### src/rtl/qm_defs_pkg.sv
// Shared definitions for the qm front end: fetch FSM encodings, the default
// boot address and a word-alignment helper used by the fetch stage and the
// instruction cache.
package qm_defs_pkg;

  // Fetch FSM encodings (2 bits, shared with qm_icache and later stages)
  typedef enum logic [1:0] {
    FETCH = 2'd0,
    MISS  = 2'd1,
    HOLD  = 2'd2
  } fetch_state_t;

  // Boot address: MIPS-style kseg1 boot ROM
  localparam logic [31:0] QM_RESET_VECTOR = 32'hBFC00000;

  // Force an address onto a 32-bit instruction boundary
  function automatic logic [31:0] word_align(input logic [31:0] addr);
    return addr & ~32'h0000_0003;
  endfunction

endpackage

### src/rtl/qm_fetch.sv
// Instruction fetch stage. Presents the PC to qm_icache, registers the
// returned word toward decode with a valid/ready handshake, parks on cache
// misses and decode back-pressure, and applies branch redirects. A redirect
// that arrives while a line fill is in flight is parked in a pending register
// so the fill address stays put until the cache answers.
module qm_fetch
  import qm_defs_pkg::*;
#(
  parameter logic [31:0] RESET_VECTOR = QM_RESET_VECTOR
) (
  input  logic        clk,
  input  logic        reset,
  output logic [31:0] icache_address,
  input  logic        icache_hit,
  input  logic        icache_stall,
  input  logic [31:0] icache_data,
  input  logic        branch_valid,
  input  logic [31:0] branch_target,
  input  logic        decode_ready,
  output logic        decode_valid,
  output logic [31:0] decode_instr,
  output logic [31:0] decode_pc,
  output logic [15:0] miss_cycles
);

  fetch_state_t state_reg, state_next;
  logic [31:0]  pc_reg, pc_next;
  logic         pending_valid_reg, pending_valid_next;
  logic [31:0]  pending_target_reg, pending_target_next;
  logic         decode_valid_next;
  logic [31:0]  decode_instr_next, decode_pc_next;
  logic [15:0]  miss_cycles_next;

  logic redirect;
  logic issue;
  logic take_branch;

  assign icache_address = pc_reg;

  // Next-state logic for the FSM, PC, pending redirect and decode register
  always_comb begin
    state_next          = state_reg;
    pc_next             = pc_reg;
    pending_valid_next  = pending_valid_reg;
    pending_target_next = pending_target_reg;
    decode_valid_next   = decode_valid;
    decode_instr_next   = decode_instr;
    decode_pc_next      = decode_pc;
    miss_cycles_next    = miss_cycles;

    redirect    = branch_valid || pending_valid_reg;
    issue       = icache_hit && (!decode_valid || decode_ready) && !redirect;
    // Outside MISS a redirect is applied at once; inside MISS it is deferred
    take_branch = branch_valid && (state_reg != MISS);

    // Program counter and pending redirect; the newest branch always wins
    if (take_branch) begin
      pc_next            = word_align(branch_target);
      pending_valid_next = 1'b0;
    end else if (branch_valid) begin
      pending_valid_next  = 1'b1;
      pending_target_next = word_align(branch_target);
    end else if (pending_valid_reg && icache_hit) begin
      // The hit belongs to the abandoned path: drop it and jump
      pc_next            = pending_target_reg;
      pending_valid_next = 1'b0;
    end else if (issue) begin
      pc_next = pc_reg + 32'd4;
    end

    // Decode output register: flush beats load, load beats drain
    if (take_branch) begin
      decode_valid_next = 1'b0;
    end else if (issue) begin
      decode_valid_next = 1'b1;
      decode_instr_next = icache_data;
      decode_pc_next    = pc_reg;
    end else if (decode_valid && decode_ready) begin
      decode_valid_next = 1'b0;
    end

    // Fetch FSM
    case (state_reg)
      FETCH: begin
        if (take_branch)
          state_next = FETCH;
        else if (icache_stall)
          state_next = MISS;
        else if (icache_hit && decode_valid && !decode_ready)
          state_next = HOLD;
      end
      MISS: begin
        if (icache_hit)
          state_next = FETCH;
      end
      HOLD: begin
        if (take_branch || decode_ready)
          state_next = FETCH;
      end
      default: state_next = FETCH;
    endcase

    // Saturating count of cycles spent waiting on a line fill
    if ((state_reg == MISS) && (miss_cycles != 16'hFFFF))
      miss_cycles_next = miss_cycles + 16'd1;
  end

  // State, PC, pending redirect and decode output registers
  always_ff @(posedge clk or posedge reset) begin
    if (reset) begin
      state_reg          <= FETCH;
      pc_reg             <= word_align(RESET_VECTOR);
      pending_valid_reg  <= 1'b0;
      pending_target_reg <= 32'd0;
      decode_valid       <= 1'b0;
      decode_instr       <= 32'd0;
      decode_pc          <= 32'd0;
      miss_cycles        <= 16'd0;
    end else begin
      state_reg          <= state_next;
      pc_reg             <= pc_next;
      pending_valid_reg  <= pending_valid_next;
      pending_target_reg <= pending_target_next;
      decode_valid       <= decode_valid_next;
      decode_instr       <= decode_instr_next;
      decode_pc          <= decode_pc_next;
      miss_cycles        <= miss_cycles_next;
    end
  end

endmodule
### config.mk
export PLATFORM = ihp-sg13g2
export DESIGN_NAME = qm_fetch
export DESIGN_NICKNAME = d
export VERILOG_FILES = /design/src/rtl/qm_defs_pkg.sv /design/src/rtl/qm_fetch.sv
export SDC_FILE = /design/constraint.sdc
export NUM_CORES = 1
export LEC_CHECK = 0
export BUFFER_PORTS_ARGS = -buffer_cell sg13g2_buf_2
export CORE_MARGIN = 18
export CORE_UTILIZATION = 35
export CTS_CLUSTER_SIZE = 7
export DETAILED_ROUTE_END_ITERATION = 16
export MAX_ROUTING_LAYER = Metal4
export SLEW_MARGIN = 20
export SYNTH_ARGS = -nofsm -noshare
export SYNTH_HDL_FRONTEND = slang
export SYNTH_SLANG_ARGS = --single-unit
### constraint.sdc
create_clock -name clk -period 4.2 [get_ports clk]
set_input_delay 0.42 -clock clk [delete_from_list [all_inputs] [get_ports clk]]
set_output_delay 0.42 -clock clk [all_outputs]
set_load 0.05 [all_outputs]
### ihp-sg13g2_excerpts/config.mk
# Excerpt of ihp-sg13g2/config.mk
# A value set with ?= is a default, which the design's own settings replace.
export DONT_USE_CELLS += \
sg13g2_lgcp_1 \
sg13g2_sighold \
sg13g2_slgcp_1 \
sg13g2_dfrbp_2
export MIN_ROUTING_LAYER    ?= Metal2
export MAX_ROUTING_LAYER    ?= Metal5
### ihp-sg13g2_excerpts/tech.lef
# Excerpt of ihp-sg13g2/lef/sg13g2_tech.lef
LAYER Metal1
  TYPE ROUTING ;
  DIRECTION HORIZONTAL ;
  PITCH 0.42 ;
  WIDTH 0.16 ;
END Metal1
LAYER Metal2
  TYPE ROUTING ;
  DIRECTION VERTICAL ;
  PITCH 0.48 ;
  WIDTH 0.20 ;
END Metal2
LAYER Metal3
  TYPE ROUTING ;
  DIRECTION HORIZONTAL ;
  PITCH 0.42 ;
  WIDTH 0.20 ;
END Metal3
LAYER Metal4
  TYPE ROUTING ;
  DIRECTION VERTICAL ;
  PITCH 0.48 ;
  WIDTH 0.20 ;
END Metal4
LAYER Metal5
  TYPE ROUTING ;
  DIRECTION HORIZONTAL ;
  PITCH 0.42 ;
  WIDTH 0.20 ;
END Metal5
# Excerpt of ihp-sg13g2/lef/sg13g2_stdcell.lef
SITE CoreSite
  CLASS CORE ;
  SIZE 0.48 BY 3.78 ;
END CoreSite
### ihp-sg13g2_excerpts/setRC.tcl
# Excerpt of ihp-sg13g2/setRC.tcl
# kohm/um and pF/um, for estimates until the routed wires are extracted.
set_layer_rc -layer Metal2 -resistance 2.53519E-03 -capacitance 1.69121E-04
set_layer_rc -layer Metal3 -resistance 1.54329E-03 -capacitance 1.82832E-04
set_layer_rc -layer Metal4 -resistance 6.31424E-04 -capacitance 1.66454E-04
set_layer_rc -layer Metal5 -resistance 6.84051E-04 -capacitance 8.57431E-05
set_wire_rc -signal -resistance 2.07259E-03 -capacitance 1.73072E-04
set_wire_rc -clock -resistance 2.48603E-03 -capacitance 1.44812E-04
### ihp-sg13g2_excerpts/cells.lib
/* Excerpt of the cell library that the flow read, with its values unchanged. It holds, for a
   selection of cell families, the type with the most instances after synthesis of run 1. It also
   covers part of the worst setup path after synthesis of run 1. Delay tables are given for some
   arcs of that path, cut to the rows and columns near its slews and loads. Everything else is left
   out. */
/* ihp-sg13g2/lib/sg13g2_stdcell_typ_1p20V_25C.lib */
library (sg13g2_stdcell_typ_1p20V_25C) {
  delay_model : table_lookup;
  capacitive_load_unit (1,pf);
  leakage_power_unit : "1pW";
  time_unit : "1ns";
  voltage_unit : "1V";
  nom_temperature : 25;
  nom_voltage : 1.2;
  operating_conditions (sg13g2_stdcell_typ_1p20V_25C) {
    process : 1;
    temperature : 25;
    voltage : 1.2;
  }
  lu_table_template (TIMING_DELAY_7x7ds1) {
    variable_1 : input_net_transition;
    variable_2 : total_output_net_capacitance;
  }
  cell (sg13g2_buf_2) {
    area : 9.072;
    pin (X) {
      direction : "output";
      function : "A";
      max_capacitance : 0.6;
      timing () {
        related_pin : "A";
        timing_sense : positive_unate;
        timing_type : combinational;
        cell_fall (TIMING_DELAY_7x7ds1) {
          index_1 ("0.0186, 0.0966, 0.174");
          index_2 ("0.001, 0.0468");
          values ( \
            "0.0610477, 0.122568", \
            "0.0973287, 0.160149", \
            "0.121182, 0.185907" \
          );
        }
      }
    }
    pin (A) {
      direction : "input";
      capacitance : 0.00261926;
    }
  }
  cell (sg13g2_buf_4) {
    area : 14.5152;
    pin (X) {
      direction : "output";
      function : "A";
      max_capacitance : 1.2;
      timing () {
        related_pin : "A";
        timing_sense : positive_unate;
        timing_type : combinational;
        cell_rise (TIMING_DELAY_7x7ds1) {
          index_1 ("0.0966, 0.174, 0.3294");
          index_2 ("0.001, 0.0936, 0.156");
          values ( \
            "0.112562, 0.189354, 0.233147", \
            "0.142069, 0.221334, 0.264958", \
            "0.186016, 0.270647, 0.313167" \
          );
        }
      }
    }
    pin (A) {
      direction : "input";
      capacitance : 0.00370215;
    }
  }
  cell (sg13g2_dfrbpq_1) {
    area : 48.9888;
    cell_leakage_power : 510.516;
    pin (Q) {
      direction : "output";
      function : "IQ";
      max_capacitance : 0.3;
      timing () {
        related_pin : "CLK";
        timing_sense : non_unate;
        timing_type : rising_edge;
        cell_rise (TIMING_DELAY_7x7ds1) {
          index_1 ("0.0186, 0.0966");
          index_2 ("0.039, 0.0648");
          values ( \
            "0.264872, 0.336742", \
            "0.303134, 0.374646" \
          );
        }
      }
    }
    pin (CLK) {
      direction : "input";
      capacitance : 0.00276968;
    }
    pin (D) {
      direction : "input";
      capacitance : 0.00141962;
    }
    pin (RESET_B) {
      direction : "input";
      capacitance : 0.00508666;
    }
    ff (IQ,IQN) {
      clear : "RESET_B'";
      clocked_on : "CLK";
      next_state : "D";
    }
  }
  cell (sg13g2_mux2_1) {
    area : 18.144;
    cell_leakage_power : 246.339;
    pin (X) {
      direction : "output";
      function : "(!S*A0)+(S*A1)";
      max_capacitance : 0.3;
    }
    pin (A0) {
      direction : "input";
      capacitance : 0.00278055;
    }
    pin (A1) {
      direction : "input";
      capacitance : 0.00288461;
    }
    pin (S) {
      direction : "input";
      capacitance : 0.00505031;
    }
  }
  cell (sg13g2_nand2_1) {
    area : 7.2576;
    cell_leakage_power : 81.2456;
    pin (Y) {
      direction : "output";
      function : "!(A*B)";
      max_capacitance : 0.3;
    }
    pin (A) {
      direction : "input";
      capacitance : 0.00288593;
    }
    pin (B) {
      direction : "input";
      capacitance : 0.00297812;
    }
  }
  cell (sg13g2_nand4_1) {
    area : 10.8864;
    pin (Y) {
      direction : "output";
      function : "!(A*B*C*D)";
      max_capacitance : 0.3;
      timing () {
        related_pin : "D";
        timing_sense : negative_unate;
        timing_type : combinational;
        cell_fall (TIMING_DELAY_7x7ds1) {
          index_1 ("0.0186, 0.0966");
          index_2 ("0.001, 0.0234, 0.039");
          values ( \
            "0.0829563, 0.26089, 0.383439", \
            "0.108794, 0.289985, 0.412895" \
          );
        }
      }
    }
    pin (A) {
      direction : "input";
      capacitance : 0.00287103;
    }
    pin (B) {
      direction : "input";
      capacitance : 0.00301034;
    }
    pin (C) {
      direction : "input";
      capacitance : 0.00302907;
    }
    pin (D) {
      direction : "input";
      capacitance : 0.00299934;
    }
  }
  cell (sg13g2_nor4_1) {
    area : 10.8864;
    pin (Y) {
      direction : "output";
      function : "!(A+B+C+D)";
      max_capacitance : 0.3;
      timing () {
        related_pin : "A";
        timing_sense : negative_unate;
        timing_type : combinational;
        cell_rise (TIMING_DELAY_7x7ds1) {
          index_1 ("0.0186, 0.0966, 0.174");
          index_2 ("0.001, 0.0234, 0.039");
          values ( \
            "0.11587, 0.382602, 0.56597", \
            "0.141161, 0.408673, 0.592505", \
            "0.158012, 0.427982, 0.612178" \
          );
        }
      }
      timing () {
        related_pin : "B";
        timing_sense : negative_unate;
        timing_type : combinational;
        cell_fall (TIMING_DELAY_7x7ds1) {
          index_1 ("0.0966, 0.174, 0.3294");
          index_2 ("0.001, 0.0234");
          values ( \
            "0.0628627, 0.130771", \
            "0.0823981, 0.167724", \
            "0.109183, 0.224214" \
          );
        }
      }
    }
    pin (A) {
      direction : "input";
      capacitance : 0.00298675;
    }
    pin (B) {
      direction : "input";
      capacitance : 0.003003;
    }
    pin (C) {
      direction : "input";
      capacitance : 0.00297233;
    }
    pin (D) {
      direction : "input";
      capacitance : 0.00283259;
    }
  }
  cell (sg13g2_o21ai_1) {
    area : 9.072;
    cell_leakage_power : 126.64;
    pin (Y) {
      direction : "output";
      function : "!((A1+A2)*B1)";
      max_capacitance : 0.3;
    }
    pin (A1) {
      direction : "input";
      capacitance : 0.00337155;
    }
    pin (A2) {
      direction : "input";
      capacitance : 0.0033406;
    }
    pin (B1) {
      direction : "input";
      capacitance : 0.00320963;
    }
  }
  cell (sg13g2_or2_1) {
    area : 9.072;
    pin (X) {
      direction : "output";
      function : "(A+B)";
      max_capacitance : 0.3;
      timing () {
        related_pin : "B";
        timing_sense : positive_unate;
        timing_type : combinational;
        cell_fall (TIMING_DELAY_7x7ds1) {
          index_1 ("0.0186, 0.0966");
          index_2 ("0.001, 0.0234");
          values ( \
            "0.0860163, 0.150795", \
            "0.117977, 0.183621" \
          );
        }
      }
    }
    pin (A) {
      direction : "input";
      capacitance : 0.00246875;
    }
    pin (B) {
      direction : "input";
      capacitance : 0.00229712;
    }
  }
}
== Word level (Yosys, flattened, before mapping) ==
Cells that the tools add are included.
Cells by class
  $add $sub $neg: 2
  equal/unequal tests: 8
  mux-type cells: 16
  bitwise logic cells: 1
  reduce and logical (&&, ||, !) cells: 22
Operator list (number)
  $mux W32: 4
  $add A32 B3 Y32 const B: 1
  $add A16 B1 Y16 const B: 1
  $ne A16 B16 Y1 const B: 1
  $mux W2: 5
  $reduce_bool A3 Y1: 3
  $logic_and A1 B1 Y1: 8
  $mux W1: 6
  $pmux W2 S3: 1
  $reduce_and A2 Y1: 3
  $ne A2 B1 Y1 const B: 2
  $ne A2 B2 Y1 const B: 2
  $ne A4 B4 Y1 const B: 1
  $logic_not A1 Y1: 3
  $logic_or A1 B1 Y1: 3
  $reduce_and A3 Y1: 1
  $eq A2 B1 Y1 const B: 1
  $eq A2 B2 Y1 const B: 1
  $logic_not A2 Y1: 1
  $not A1 Y1: 1
Storage, ports and cells
  register bits: 146
  logic and storage cells: 57

== Longest topological paths before layout ==
Gate-level depths: netlist of run 1.
  word-level depth: 8
  mapped depth: 9
  depth with buffers taken out: 5

== Worst setup path after synthesis of run 1 ==
OpenSTA, ideal clock, no wires.
  path type: reg2reg
  from: register pc_reg[15] (netlist: icache_address[15])
  to: register pc_reg[30] (netlist: icache_address[30])
  library setup time: 0.126 ns
  arrival time: 1.346 ns
  required time: 4.074 ns
  setup slack: 2.728 ns
  cell stages (with the launch flop): 9
  buffers on the path: 3
  clock period less this slack: 1.472 ns
  cell sequence: dfrbpq_1 -> buf_4 -> nand4_1 -> or4_1 -> buf_2 -> or2_1 -> buf_2 -> nor4_1 -> nor4_1
Between the ends
  cells in the longest elaborated chain, start to end: 5
RTL lines
  start, declared: line qm_fetch.sv:27  | logic [31:0] pc_reg, pc_next;
  start signal, assigned: line qm_fetch.sv:112  | pc_reg <= word_align(RESET_VECTOR);
  start signal, assigned: line qm_fetch.sv:121  | pc_reg <= pc_next;
  $add A32 B3 Y32: line qm_fetch.sv:68  | pc_next = pc_reg + 32'd4;
  $mux W32: line qm_fetch.sv:67  | end else if (issue) begin
  $mux W32: line qm_fetch.sv:63  | end else if (pending_valid_reg && icache_hit) begin
  $mux W32: line qm_fetch.sv:60  | end else if (branch_valid) begin
  $mux W32: line qm_fetch.sv:57  | if (take_branch) begin
Every way passes these cells. The select of a mux whose other input is x is not followed.
A chain may end at the register's enable or synchronous reset.

== Worst setup path in the final report of run 1 ==
  from: register decode_valid
  to: register decode_instr[24]
Between the ends
  cells in the longest elaborated chain, start to end: 5
RTL lines
  start, declared: line qm_fetch.sv:20  | output logic decode_valid,
  start signal, assigned: line qm_fetch.sv:124  | decode_valid <= decode_valid_next;
  $logic_not A1 Y1: line qm_fetch.sv:52  | issue = icache_hit && (!decode_valid || decode_ready) && !redirect;
  $logic_or A1 B1 Y1: line qm_fetch.sv:52
  $logic_and A1 B1 Y1 (2 in a row): line qm_fetch.sv:52
  $reduce_and A2 Y1 (no line)
  end signal, assigned: line qm_fetch.sv:125  | decode_instr <= decode_instr_next;
  end, declared: line qm_fetch.sv:21  | output logic [31:0] decode_instr,
Every way passes these cells.

== Cells and area after synthesis of run 1, for the excerpt's cell types ==
Cells by type
  dfrbpq_1: number 142, area 6956.4 um2
  mux2_1: number 72, area 1306.4 um2
  o21ai_1: number 53, area 480.8 um2
  nand2_1: number 53, area 384.7 um2
  buf_2: number 12, area 108.9 um2
  nand4_1: number 11, area 119.8 um2
  nor4_1: number 11, area 119.8 um2
  buf_4: number 2, area 29.0 um2
  or2_1: number 2, area 18.1 um2
  other types (24): number 255, area 2470.9 um2
  total: number 613, area 11994.7 um2

== Worst setup path after synthesis of run 1, arc by arc ==
OpenSTA, ideal clock, no wires.
Launch
  path type: reg2reg
  clock arrival at the launching flip-flop: 0.0000 ns
Arc by arc
  dfrbpq_1: arc CLK -> Q, edge in and out rise -> rise, input transition 0.0000 ns, fanout 2, output load 0.0539 pF, cell delay 0.2972 ns
  buf_4: arc A -> X, edge in and out rise -> rise, input transition 0.2252 ns, fanout 7, output load 0.0236 pF, cell delay 0.1763 ns
  nand4_1: arc D -> Y, edge in and out rise -> fall, input transition 0.0494 ns, fanout 3, output load 0.0081 pF, cell delay 0.1500 ns
  or4_1: arc A -> X, edge in and out fall -> fall, input transition 0.1546 ns, fanout 1, output load 0.0026 pF, cell delay 0.2328 ns
  buf_2: arc A -> X, edge in and out fall -> fall, input transition 0.0419 ns, fanout 5, output load 0.0139 pF, cell delay 0.0893 ns
  or2_1: arc B -> X, edge in and out fall -> fall, input transition 0.0350 ns, fanout 1, output load 0.0026 pF, cell delay 0.0973 ns
  buf_2: arc A -> X, edge in and out fall -> fall, input transition 0.0275 ns, fanout 6, output load 0.0172 pF, cell delay 0.0871 ns
  nor4_1: arc A -> Y, edge in and out fall -> rise, input transition 0.0395 ns, fanout 1, output load 0.0030 pF, cell delay 0.1464 ns
  nor4_1: arc B -> Y, edge in and out rise -> fall, input transition 0.1179 ns, fanout 1, output load 0.0014 pF, cell delay 0.0696 ns
At the end point
  arrival time: 1.3461 ns
  required time: 4.0744 ns
  setup slack: 2.7284 ns

==> flow_summary.toml, run 1 <==
[placement]
dpl.hpwl_mm = 20.5
io_buffers = 176
gp_congestion = 0.673

[clock_network]
clock_latency_ns = 0.37
cts_sinks = 142
cts_max_path_buffers = 3
post_cts.repair.setup_buffers = 0
tritoncts = "done"
hold_buffers = 0
cts_root_buf = "buf_8"
htree_levels = 5
cts_resized = 0
cts_inserted_buffers = 49
clk_pin_slew_ns = 0.03

[cells_and_area]
seq_area_mm2 = 0.00696
multi_input_area_mm2 = 0.00445
synthToLayoutAreaGrowth_pct = 26.9
layout-drive-gt1-share = 0.264
nFillCells = 1957
diodes = 0
largest_register = "decode_instr"
largest_reg_flops = 32
nets = 927
fin_util = 0.454

[grt]
grt_start_max_net_pins = 17
gr-total-overflow = 0
grt_pass1_wl_mm = 39.4
grt_antenna_before_repair = 0
grt_use_total = 0.0983
grt_pass1_vias = 5645

[worst_setup_path]
path_class = "reg2reg"
r2r_end = "decode_instr[24]"
r2r_cells = 6
setup.worst_path.start = "decode_valid"
reg2reg_slack_ns = 2.42
cp.arrival_ns = 2.03
cp_max_fo = 8
critPathLaunchType = "flop"
end_kind = "flop"
r2r_start = "decode_valid"
cp-endpoint = "decode_instr[24]"
cp.required_ns = 4.45

[timing]
worst_pin_slew_ns = 0.588
drv_fanout = 1
rsz0062_at_grt = "false"
period_share = 0.425
holdWs_ns = 0.202
clock.fmax_mhz = 561
drv_slew = 0
setup_violations = 0
slew_headroom = 0.765
finalCriticalPeriod_ns = 1.78
hold_viol = 0
fin_worst_skew_ns = 0.0156
tns_ns = 0

[drt]
metal2_length_mm = 12.6
wl_metal4_um = 399
ant_nets = 0
vias = 5281
drc = 0
routedWlPerCell_um = 30.5
via_per_inst = 6.08
wl_mm = 26.5
drtIter0Drc = 211
routed-wl-metal3_mm = 13.5
drt_pass1_iterations = 5

[yosys]
syn_inst = 613
post_synth_instance_area_mm2 = 0.0120
yosysSeqAreaShare = 0.580
ys_warn_count = 1
synth_seq_cells = 142
yosysTopAreaCell = "dfrbpq_1"
yosysMostFrequentCell = "dfrbpq_1"
netlist_top_cells_count = "dfrbpq_1, mux2_1, nand2_1, o21ai_1, buf_1"
ys_types = 33
synth_top_cell_area_share = 0.580
synth_area_per_cell_um2 = 19.6
synth.area.top_cells = "dfrbpq_1, mux2_1, o21ai_1"
synthFlopType = "dfrbpq_1"

[floorplan]
initial_core_util = 0.358
nWellTaps = 0
core_area_mm2 = 0.0335
fp.dieW_um = 221
rows = 48
dieArea_mm2 = 0.0489
chipHeight_um = 221
io-pin-count = 183

[worst_hold_path]
holdCritStartpoint = "decode_ready"
min_path_type = "in2reg"

[power]
power.leakage_nw = 1250
powerDensity_mw_per_mm2 = 329
vdd_ir_drop_max_uv = 5270

[run_status]
failed_checks = "max-fanout violations"
status = "complete, but fails checks"

[job]
cap_violations = 0
[logic make-up after synthesis]
group / count (synthesis) / synth area share
mux: 72 / 0.109
flops: 142 / 0.580
simple gates: 192 / 0.144
other cells: 1 / 0.000605
xor+xnor: 24 / 0.0290
buf+inv: 78 / 0.0486
compound gates: 104 / 0.0886
[worst min path at each step]
stage | cells after the start | slack, ns | endpoint
floorplan | 1 | 0.25 | state_reg[0]
global placement | 2 | 0.27 | decode_pc[27]
detailed placement | 2 | 0.27 | decode_pc[24]
CTS | 2 | 0.18 | state_reg[1]
global route | 3 | 0.18 | icache_address[2]
finish | 2 | 0.20 | state_reg[1]
[area by class of cell]
class,instances,share of cell area
inverter,29,0.0104
multi-input combinational,392,0.292
sequential,142,0.457
clock buffer,49,0.0988
clock inverter,14,0.00500
timing repair buffer,239,0.135
tie,4,0.00191
[cell usage in the layout (no fill, tap or decap), types with 13 or more instances in the layout]
| cell type | instances |
|---|---|
| buf_2 | 176 |
| dfrbpq_1 | 142 |
| mux2_1 | 72 |
| buf_1 | 63 |
| nand2_1 | 53 |
| o21ai_1 | 53 |
| inv_1 | 43 |
| buf_8 | 33 |
| nor2_1 | 30 |
| nand3_1 | 29 |
| a21oi_1 | 22 |
| xnor2_1 | 18 |
| a221oi_1 | 17 |
| buf_16 | 16 |
| nor3_1 | 13 |
[report_power, final]
part | switching [mW] | internal [mW]
Clock | 0.490 | 1.14
Combinational | 0.671 | 0.331
Sequential | 0.149 | 2.24
Total | 1.31 | 3.71
[metrics by stage]
| step | area (µm²) | power [mW] | instances | worst slack [ns] |
|---|---|---|---|---|
| after detailed placement | 13600 | 3.41 | 806 | 2.05 |
| after floorplan | 12000 | 3.11 | 616 | 1.15 |
| after global routing | 15200 | 5.20 | 869 | 2.28 |
| final | 15200 | 5.02 | 869 | 2.42 |
| after CTS | 15200 | 5.05 | 869 | 2.42 |
| after global placement | 13600 | 3.40 | 806 | 2.09 |
[worst max-delay path, stage by stage, from the launching register on]
cell	delay, ns
dfrbpq_1	0.20
nor2b_1	0.09
nor3_1	0.46
buf_1	0.23
buf_1	0.22
buf_1	0.25
mux2_1	0.21
[per-layer routing]
metal	up-vias	global-route usage	part of all wire
Metal1	2770	-	-
Metal5	-	-	0
Metal2	2439	0.158	0.48
Metal3	72	0.129	0.51
Metal4	0	0	0.015
(Power assumes the default switching activity.)
==> run 2: changes to the inputs <==
- clock period: 4.2 -> 1.6 ns (I/O delays scaled with it)
==> run 2 against run 1 <==
The run still ends with max-fanout violations unresolved. Register-to-register slack worse by 2.2 ns. Sequential cell count stayed put. Clock power rose to 2.6 times the previous value. Global-route usage up 0.77 points. Non-clock buffer count rose by 88. Critical endpoint is now icache_address[30]. Largest power group unchanged.
==> flow_summary.toml, run 2 (synthesis results as in run 1) <==
[timing]
tns_ns = 0
finalCriticalPeriod_ns = 1.40
clock.fmax_mhz = 712
fin_worst_skew_ns = 0.0207
slew_headroom = 0.863
drv_fanout = 1
worst_pin_slew_ns = 0.342
period_share = 0.878
rsz0062_at_grt = "false"
setup_violations = 0
hold_viol = 0
drv_slew = 0

[worst_setup_path]
r2r_end = "icache_address[30]"
end_kind = "flop"
r2r_cells = 5
critPathLaunchType = "flop"
cp-endpoint = "icache_address[30]"
r2r_start = "icache_address[17]"
cp_max_fo = 8
setup.worst_path.start = "icache_address[17]"
cp.required_ns = 1.85
reg2reg_slack_ns = 0.20
path_class = "reg2reg"
cp.arrival_ns = 1.65

[power]
pwr-share-clk = 0.321
p_sw_frac = 0.262
power.leakage_nw = 1200
powerDensity_mw_per_mm2 = 809
combinationalPowerShare = 0.210
switchingPower_mw = 3.49
vdd_ir_drop_max_uv = 8680
total_power_mw = 13.3
p_int_mw = 9.83
pwr-share-seq = 0.469

[placement]
gp_congestion = 0.672
io_buffers = 176
dpl_cell_area_mm2 = 0.0139
dpl.hpwl_mm = 21.1

[clock_network]
cts_max_path_buffers = 3
cts_inserted_buffers = 49
tritoncts = "done"
htree_levels = 5
clk_pin_slew_ns = 0.03
cts_sinks = 142
cts_root_buf = "buf_8"
clock_latency_ns = 0.38

[job]
cap_violations = 0

[cells_and_area]
final_common_cell = "buf_2"
layout-drive-gt1-share = 0.251
fin_area_mm2 = 0.0165
synthToLayoutAreaGrowth_pct = 37.3
nets = 1015
largest_register = "decode_instr"
nFillCells = 1874
final_cell_mix = "buf_2, dfrbpq_1, buf_1"
diodes = 0
largest_reg_flops = 32

[floorplan]
dieArea_mm2 = 0.0489
nWellTaps = 0
initial_core_util = 0.358
io-pin-count = 183
core_area_mm2 = 0.0335
rows = 48
chipHeight_um = 221
fp.dieW_um = 221

[worst_hold_path]
min_path_type = "in2reg"

[drt]
metal2_length_mm = 13.7
via_per_inst = 5.86
drt_pass1_iterations = 4
drc = 0
vias = 5611
ant_nets = 0
wl_metal4_um = 632
wl_mm = 28.2
routedWlPerCell_um = 29.5
drtIter0Drc = 293
routed-wl-metal3_mm = 13.8

[grt]
grt_use_total = 0.106
gr-total-overflow = 0
grt_pass1_vias = 6075
grt_start_max_net_pins = 17
grt_antenna_before_repair = 0
grt_pass1_wl_mm = 42.7

[run_status]
status = "complete, but fails checks"
failed_checks = "max-fanout violations"
==> run 2: changes by cell type in the layout (fill, tap and decap cells not counted), sizes merged <==
cell | previous run | this run
buf | 288 | 313
dlygate4sd3 | 0 | 63
==> run 2: per-layer routing <==
layer   up-vias  track usage  share of wire
Metal1     2943            -              -
Metal2     2576        0.180           0.49
Metal3       92        0.132           0.49
Metal4        0            0          0.022
Metal5        -            -              0
==> run 2: stage by stage <==
stage	hold slack, ns	utilization	setup slack (ns)	cells
2_1_floorplan	0.220	-	0.128	616
3_3_place_gp	0.272	0.413	0.246	831
3_5_place_dp	0.275	0.413	0.191	831
4_1_cts	0.000494	0.491	0.213	956
5_1_grt	0.0110	0.491	0.0572	957
6_report	0.0122	0.491	0.195	957
==> run 2: how the worst min path moves through the flow <==
stage | from | endpoint | slack [ns] | depth (start not counted)
2_1_floorplan | decode_ready | state_reg[1] | 0.22 | 1
3_3_place_gp | decode_pc[31] | decode_pc[31] | 0.27 | 2
3_5_place_dp | decode_pc[25] | decode_pc[25] | 0.28 | 2
4_1_cts | branch_target[30] | pending_target_reg[30] | 0.0005 | 2
5_1_grt | branch_target[30] | pending_target_reg[30] | 0.01 | 2
6_report | branch_target[30] | pending_target_reg[30] | 0.01 | 2
==> run 2: layout make-up <==
type	count	area [µm²]	share of cell area
tie	4	29.0	0.00176
clock buffer	49	1500	0.0913
sequential	142	6960	0.422
inverter	29	163	0.00991
clock inverter	14	76.2	0.00463
multi-input combinational	392	4450	0.270
timing repair buffer	327	3290	0.200
==> run 2: power groups by stage <==
| stage | combinational, mW | clock [mW] | sequential, mW |
|---|---|---|---|
| finish | 2.80 | 4.28 | 6.25 |
| global route | 2.98 | 4.51 | 6.33 |
| CTS | 2.82 | 4.33 | 6.25 |
| detailed placement | 2.72 | 0 | 6.28 |
| global placement | 2.70 | 0 | 6.26 |
| floorplan | 0.946 | 0 | 7.17 |
==> run 2: worst max-delay path, stage by stage (launching register included) <==
cell	delay, ns
dfrbpq_1	0.26
nand4_1	0.20
or4_1	0.33
or2_1	0.20
nor4_1	0.21
nor4_1	0.09
==> run 2: repair_timing <==
item / CTS / global route
setup buffers: 0 / 0
hold buffers: 62 / 1
gates resized for setup: 0 / 0
hold endpoints to repair: 75 / 1
==> run 3: changes to the inputs <==
- CORE_ASPECT_RATIO: default -> 1.5
==> run 3 against run 2 <==
The run still ends with max-fanout violations unresolved. Clock-buffer cell count unchanged. Global-route usage about the same. Routed wire length about the same. Fmax decreased by 0.90%.
==> flow_summary.toml, run 3 (synthesis results as in run 1) <==
[worst_setup_path]
cp_max_fo = 8
r2r_cells = 5
path_class = "in2reg"
cp.required_ns = 1.83
reg2reg_slack_ns = 0.19
end_kind = "flop"
critPathLaunchType = "primary input"
setup.worst_path.start = "icache_hit"
cp.arrival_ns = 1.64
r2r_start = "icache_address[12]"
r2r_end = "icache_address[28]"

[drt]
metal2_length_mm = 15.3
routedWlPerCell_um = 29.4
drtIter0Drc = 253
drt_pass1_iterations = 4
via_per_inst = 5.96
drc = 0
wl_metal4_um = 669
ant_nets = 0
routed-wl-metal3_mm = 12.3
wl_mm = 28.2
vias = 5719

[cells_and_area]
largest_reg_flops = 32
layout-drive-gt1-share = 0.249
final_common_cell = "buf_2"
nets = 1017
synthToLayoutAreaGrowth_pct = 37.3
fin_util = 0.490
final_cell_mix = "buf_2, dfrbpq_1, buf_1"
diodes = 0
nFillCells = 1863
largest_register = "decode_instr"

[floorplan]
chipHeight_um = 263
io-pin-count = 183
initial_core_util = 0.357
nWellTaps = 0
dieArea_mm2 = 0.0492
fp.dieW_um = 187
core_area_mm2 = 0.0336
rows = 59

[worst_hold_path]
holdPathEnd = "state_reg[1]"
min_path_type = "in2reg"
holdPathStages = 4
holdCritStartpoint = "icache_stall"

[timing]
period_share = 0.886
setup_ws_ns = 0.182
tns_ns = 0
fin_worst_skew_ns = 0.00564
clock.fmax_mhz = 705
worst_pin_slew_ns = 0.286
setup_violations = 0
rsz0062_at_grt = "false"
finalCriticalPeriod_ns = 1.42
drv_fanout = 1
drv_slew = 0
slew_headroom = 0.886
hold_viol = 0

[power]
pwr-share-clk = 0.321
total_power_mw = 13.3
vdd_ir_drop_max_uv = 41100
powerDensity_mw_per_mm2 = 809
p_sw_frac = 0.262
pwr-share-seq = 0.469
switchingPower_mw = 3.49
combinationalPowerShare = 0.210
p_int_mw = 9.83
power.leakage_nw = 1210

[clock_network]
cts_inserted_buffers = 49
hold_buffers = 62
htree_levels = 5
cts_root_buf = "buf_8"
clock_latency_ns = 0.37
clk_pin_slew_ns = 0.03
cts_resized = 0
tritoncts = "done"
post_cts.repair.setup_buffers = 0
cts_max_path_buffers = 3
cts_sinks = 142

[placement]
io_buffers = 176
dpl.hpwl_mm = 21.3
pre_cts_slack_ns = 0.185
gp_congestion = 0.645

[grt]
grt_pass1_wl_mm = 42.9
grt_pass1_vias = 6090
gr-total-overflow = 0
grt_start_max_net_pins = 17
grt_antenna_before_repair = 0
grt_use_total = 0.106

[run_status]
status = "complete, but fails checks"
failed_checks = "max-fanout violations"

[job]
cap_violations = 0
==> run 3: changes by cell type in the layout (fill, tap and decap cells not counted) <==
| cell | change |
|---|---|
| dlygate4sd3_1 | -1 |
| buf_1 | +4 |
| buf_2 | +1 |
| buf_4 | -2 |
==> run 3: how the worst max path moves through the flow <==
stage	end	slack, ns	depth (start not counted)
floorplan	icache_address[30]	0.13	8
global placement	decode_pc[25]	0.22	7
detailed placement	decode_pc[25]	0.18	7
CTS	decode_pc[25]	0.19	8
global route	decode_pc[25]	0.1	8
finish	decode_pc[25]	0.18	8
==> run 3: critical path, stage by stage <==
cell           delay, ns
dlygate4sd3_1       0.35
buf_2               0.12
nor2b_1             0.16
nand3_1             0.22
buf_1               0.21
buf_1               0.19
buf_1               0.13
o21ai_1             0.10
==> run 3: stage by stage <==
step | instance area (µm²) | instances | hold slack [ns]
finish | 16500 | 959 | 0.0313
global route | 16500 | 959 | 0.0151
global placement | 13900 | 834 | 0.272
CTS | 16500 | 959 | 0.00811
detailed placement | 13900 | 834 | 0.277
floorplan | 12000 | 616 | 0.220
==> run 3: power groups by stage <==
stage	clock network, mW	registers (mW)	logic, mW
finish	4.28	6.25	2.80
floorplan	0	7.17	0.946
global placement	0	6.26	2.69
CTS	4.32	6.25	2.82
detailed placement	0	6.28	2.71
global route	4.49	6.33	2.98
==> run 3: cell type report <==
cell class	count	area (µm²)	area share
Clock buffer	49	1500	0.0914
Clock inverter	14	76.2	0.00463
Inverter	29	163	0.00992
Multi-Input combinational cell	392	4450	0.270
Sequential cell	142	6960	0.423
Tie cell	4	29.0	0.00176
Timing Repair Buffer	329	3290	0.200
==> run 3: per-layer routing <==
metal,GRT usage,share of wire,vias to the layer above
Metal4,0.00141,0.024,0
Metal5,-,0,-
Metal1,-,-,2943
Metal2,0.194,0.54,2673
Metal3,0.119,0.44,103
